$ cat src/rtl/code_pack.sv
// Shared types and default sizes for the data-memory dump reader.
// Holds the dump FSM state encoding and the default address/word widths.
package code_pack;

    localparam int AW_DEFAULT = 8;
    localparam int DW_DEFAULT = 8;

    typedef enum logic [2:0] {
        IDLE,
        READ,
        WAIT,
        HOLD,
        FINISH
    } dump_state_t;

endpackage

$ cat src/rtl/dmem_reader_rise_detect.sv
// Rising-edge detector: registers a level and flags a low-to-high change.
// Ports: clk, start (async active-high reset), in (level), rise (in && !in_q).
module rise_detect (
    input  logic clk,
    input  logic start,
    input  logic in,
    output logic rise
);

    logic in_q;

    always_ff @(posedge clk or posedge start) begin
        if (start) begin
            in_q <= 1'b0;
        end else begin
            in_q <= in;
        end
    end

    assign rise = in & ~in_q;

endmodule

$ cat src/rtl/dmem_reader.sv
// Dumps a window of data memory after the CPU halts, one beat per word,
// over a valid/ready stream.
// Ports: clk, start (async reset), done (halt level), first_addr, count,
// mem_rd_en/mem_addr/mem_rdata (1-cycle read memory), out_data/out_addr/
// out_valid/out_ready/out_last (output stream), busy, finished (sticky).
module dmem_reader
    import code_pack::*;
#(
    parameter int AW = AW_DEFAULT,
    parameter int DW = DW_DEFAULT
) (
    input  logic          clk,
    input  logic          start,
    input  logic          done,
    input  logic [AW-1:0] first_addr,
    input  logic [AW:0]   count,
    output logic          mem_rd_en,
    output logic [AW-1:0] mem_addr,
    input  logic [DW-1:0] mem_rdata,
    output logic [DW-1:0] out_data,
    output logic [AW-1:0] out_addr,
    output logic          out_valid,
    input  logic          out_ready,
    output logic          out_last,
    output logic          busy,
    output logic          finished
);

    dump_state_t   state;
    logic          trig;
    logic [AW-1:0] base;
    logic [AW:0]   total;
    logic [AW:0]   idx;
    logic [AW-1:0] rd_addr;
    logic          is_last;

    rise_detect u_rise (
        .clk   (clk),
        .start (start),
        .in    (done),
        .rise  (trig)
    );

    // Address of word idx wraps naturally at AW bits.
    always_comb begin
        rd_addr = base + idx[AW-1:0];
        is_last = (idx == total - (AW+1)'(1));
        busy    = (state == READ) || (state == WAIT) || (state == HOLD);
    end

    always_ff @(posedge clk or posedge start) begin
        if (start) begin
            state     <= IDLE;
            base      <= '0;
            total     <= '0;
            idx       <= '0;
            mem_rd_en <= 1'b0;
            mem_addr  <= '0;
            out_data  <= '0;
            out_addr  <= '0;
            out_valid <= 1'b0;
            out_last  <= 1'b0;
            finished  <= 1'b0;
        end else begin
            unique case (state)
                IDLE: begin
                    if (trig) begin
                        base     <= first_addr;
                        total    <= count;
                        idx      <= '0;
                        finished <= 1'b0;
                        if (count == '0) begin
                            state    <= FINISH;
                            finished <= 1'b1;
                        end else begin
                            state     <= READ;
                            mem_rd_en <= 1'b1;
                            mem_addr  <= first_addr;
                        end
                    end
                end
                READ: begin
                    mem_rd_en <= 1'b0;
                    state     <= WAIT;
                end
                WAIT: begin
                    out_data  <= mem_rdata;
                    out_addr  <= mem_addr;
                    out_valid <= 1'b1;
                    out_last  <= is_last;
                    state     <= HOLD;
                end
                HOLD: begin
                    if (out_ready) begin
                        out_valid <= 1'b0;
                        idx       <= idx + (AW+1)'(1);
                        if (out_last) begin
                            state    <= FINISH;
                            finished <= 1'b1;
                        end else begin
                            state     <= READ;
                            mem_rd_en <= 1'b1;
                            mem_addr  <= rd_addr + AW'(1);
                        end
                    end
                end
                FINISH: begin
                    state <= IDLE;
                end
                default: begin
                    state <= IDLE;
                end
            endcase
        end
    end

endmodule

$ cat config.mk
export PLATFORM = ihp-sg13g2
export DESIGN_NAME = dmem_reader
export DESIGN_NICKNAME = d
export VERILOG_FILES = /design/src/rtl/code_pack.sv /design/src/rtl/dmem_reader_rise_detect.sv /design/src/rtl/dmem_reader.sv
export SDC_FILE = /design/constraint.sdc
export NUM_CORES = 1
export LEC_CHECK = 0
export BUFFER_PORTS_ARGS = -buffer_cell sg13g2_buf_2
export CORE_ASPECT_RATIO = 0.8
export CORE_MARGIN = 30
export CORE_UTILIZATION = 45
export CTS_CLUSTER_SIZE = 7
export DETAILED_ROUTE_END_ITERATION = 12
export PLACE_DENSITY = 0.78
export SYNTH_ARGS = -nofsm -noshare
export SYNTH_HDL_FRONTEND = slang
export SYNTH_SLANG_ARGS = --single-unit
$ cat constraint.sdc
create_clock -name clk -period 1.25 [get_ports clk]
set_input_delay 0.0625 -clock clk [delete_from_list [all_inputs] [get_ports clk]]
set_output_delay 0.0625 -clock clk [all_outputs]
set_load 0.02 [all_outputs]
==> impl_metrics.tcl <==
set metrics [dict create \
    numPortBuffers 57 \
    peakVddDrop_mv 21.7 \
    area_delta_synth_final_pct 31.5 \
    worstPathMaxFanout 5 \
    die_w_microns 184 \
    drt-total-wl_mm 11.2 \
    cts_buffers 17 \
    crit_type "reg2reg" \
    antenna_found_initial 0 \
    min_path_type "in2reg" \
    placementRows 26 \
    wl_metal2_mm 5.54 \
    synth_cell_types 31 \
    syn_area_sq_um 5510 \
    grt_max_degree 17 \
    wl_metal4_microns 153 \
    synth-seq-cells 58 \
    dieArea_sq_um 29200 \
    synth_ff_type "dfrbpq_1" \
    synth-warning-count 1 \
    tns_ps 0 \
    cts_tree "built" \
    gp_congestion 0.544 \
    grt_overflow 0 \
    setup_viol 0 \
    worst_ep_arrival_time_ps 1390 \
    htreeDepth 4 \
    drv_slew 0 \
    taps 0 \
    cp_slowest_cell "dfrbpq_1" \
    finalHoldViolCount 0 \
    fin_worst_skew_ps 2.34 \
    fill_cells 616 \
    dpl.hpwl_mm 8.71 \
    crit_buf_inv 1 \
    core-area_sq_um 12100 \
    pwr_density_cell_nw_per_um2 1170 \
    boundaryPins 58 \
    viasPerCell 5.88 \
    wire_per_inst_microns 25.1 \
    startpoint_type "flop" \
    final.min_clock_period_ps 1180 \
    syn-num-nets 333 \
    worstSkewPairLatency_ps 330 \
    crit_family "simple AND/OR/NAND/NOR gates" \
    ant_nets 0 \
    syn_inst 304 \
    final_area_sq_um 7250 \
    fin_crit_sh_pct 94.7 \
    antenna_cells 0 \
    worstPathRequired_ps 1460 \
    die_y_microns 159 \
    dpl_cell_area_sq_um 6310 \
    yosysTopAreaCell "dfrbpq_1" \
    relSlewSlack_pct 90.5 \
    max_freq_mhz 845 \
    p_leak_uw 0.359 \
    worstPathCellList "and2_1 -> a22oi_1 -> nor3_2 -> buf_1 -> nand3_1 -> xor2_1 -> nor2_1" \
    synth_top_area_share_pct 51.5 \
    grt_pass1_wl_mm 17.2 \
    clk_pin_slew_worst_paths_ps 30 \
    drv_fanout 1 \
    drt-initial-drc-count 107 \
    multiInputGateArea_sq_um 2560 \
    synthTopCellsByCount "dfrbpq_1 (58), mux2_1 (34), nand2_1 (29), nor2_1 (29), o21ai_1 (20)" \
    cts_root_buf "buf_4" \
    grt_use_total_pct 5.12 \
    syn-mean-instance-area_sq_um 18.1 \
    outcome "complete, but fails checks" \
    tightestPinTransition_ps 238 \
    initial_core_util_pct 45.5 \
    post-route-drc-count 0 \
    clock_sinks 58 \
    rsz0062_at_grt "yes" \
    grt_pass1_vias 2701 \
    drv_cap 0 \
    drive_above_1_share_pct 21.4 \
    slowest_delay_ps 230 \
    synth.area.top_cells "dfrbpq_1 (52%), mux2_1 (11%), xor2_1 (4.7%), nand2_1 (3.8%), nor2_1 (3.8%)" \
    fin_nets 473 \
    violations "max-fanout violations" \
    yosysMostFrequentCell "dfrbpq_1" \
    seq_area_frac_synth_pct 51.5 \
    first_pass_iters 4 \
    register_area_sq_um 2840 \
    vias 2632 \
    clock_path_buffers 2 \
    holdWs_ps 209 \
    route.metal3.wl_mm 5.55 \
    endpoint_kind "flop" \
]
per-stage QoR:
step	setup slack, ps	util [%]	total power (uW)	instances
floorplan	91.3	-	5890	304
global placement	53.3	52.0	6770	393
detailed placement	18.5	52.0	6860	393
CTS	7.84	59.3	8470	444
global route	-46.6	59.8	8890	448
finish	66.6	59.8	8460	448
layout make-up:
cell class | instances | share of cell area [%]
Clock buffer | 17 | 5.41
Clock inverter | 6 | 0.451
Inverter | 7 | 0.551
Multi-Input combinational cell | 226 | 35.3
Sequential cell | 58 | 39.2
Timing Repair Buffer | 134 | 19.1
layout by cell type, fill, tap and decap left out, types with 6 or more instances in the layout:
cell type      instances
nor2_1                28
nand4_1                8
inv_1                 12
dfrbpq_1              57
buf_2                 64
nand3_1               12
buf_1                 39
o21ai_1               20
and2_1                 7
mux2_1                34
a21o_1                 7
a21oi_1               13
dlygate4sd3_1         28
xor2_1                18
buf_8                 18
nand2_1               29
nor3_1                 6
xnor2_1               11
power breakdown:
group | internal [uW] | total (uW) | switching (uW)
registers | 3610 | 4010 | 401
logic | 1450 | 2930 | 1480
clock network | 976 | 1530 | 550
layer usage:
| layer | global-route usage, % | vias to the layer above | share of wire (%) |
|---|---|---|---|
| Metal1 | - | 1379 | - |
| Metal2 | 11.1 | 1211 | 49 |
| Metal3 | 9.43 | 42 | 49 |
| Metal4 | 0 | 0 | 1.4 |
| Metal5 | 0 | - | 0 |
logic make-up (layout without fill, tap and decap cells):
kind of cell           after synthesis  in the layout  share of synthesized area (%)
AND/OR/NAND/NOR                    115            115                           18.3
multiplexers                        35             35                           11.6
XOR/XNOR                            29             29                           7.64
flip-flops                          58             58                           51.5
buffers and inverters               20            164                           2.50
AO/OA/AOI/OAI                       47             47                           8.46
path summary, 6_finish.rpt:
path	start	to	slack, ps	depth (start not counted)
max	state[0]	idx[7]	70	7
min	done	u_rise.in_q	210	2
max reg2reg	state[0]	idx[7]	70	7
min reg2reg	mem_addr[2]	mem_addr[2]	310	2
max in group asynchronous	start	idx[8]	460	5
min in group asynchronous	start	out_addr[3]	360	3
flip-flops by register name, summed over array words and instances (netlist names), 3 cells and up:
register  cells
total         9
out_data      8
state         3
base          8
mem_addr      8
out_addr      8
idx           9
what timing repair did:
item                       4_1_cts  5_1_grt
setup buffers                    0        4
resized for setup                0        7
hold buffers                    28        0
setup endpoints to repair        0        9
hold endpoints to repair        35        0
Power figures use the tool's default switching activity.
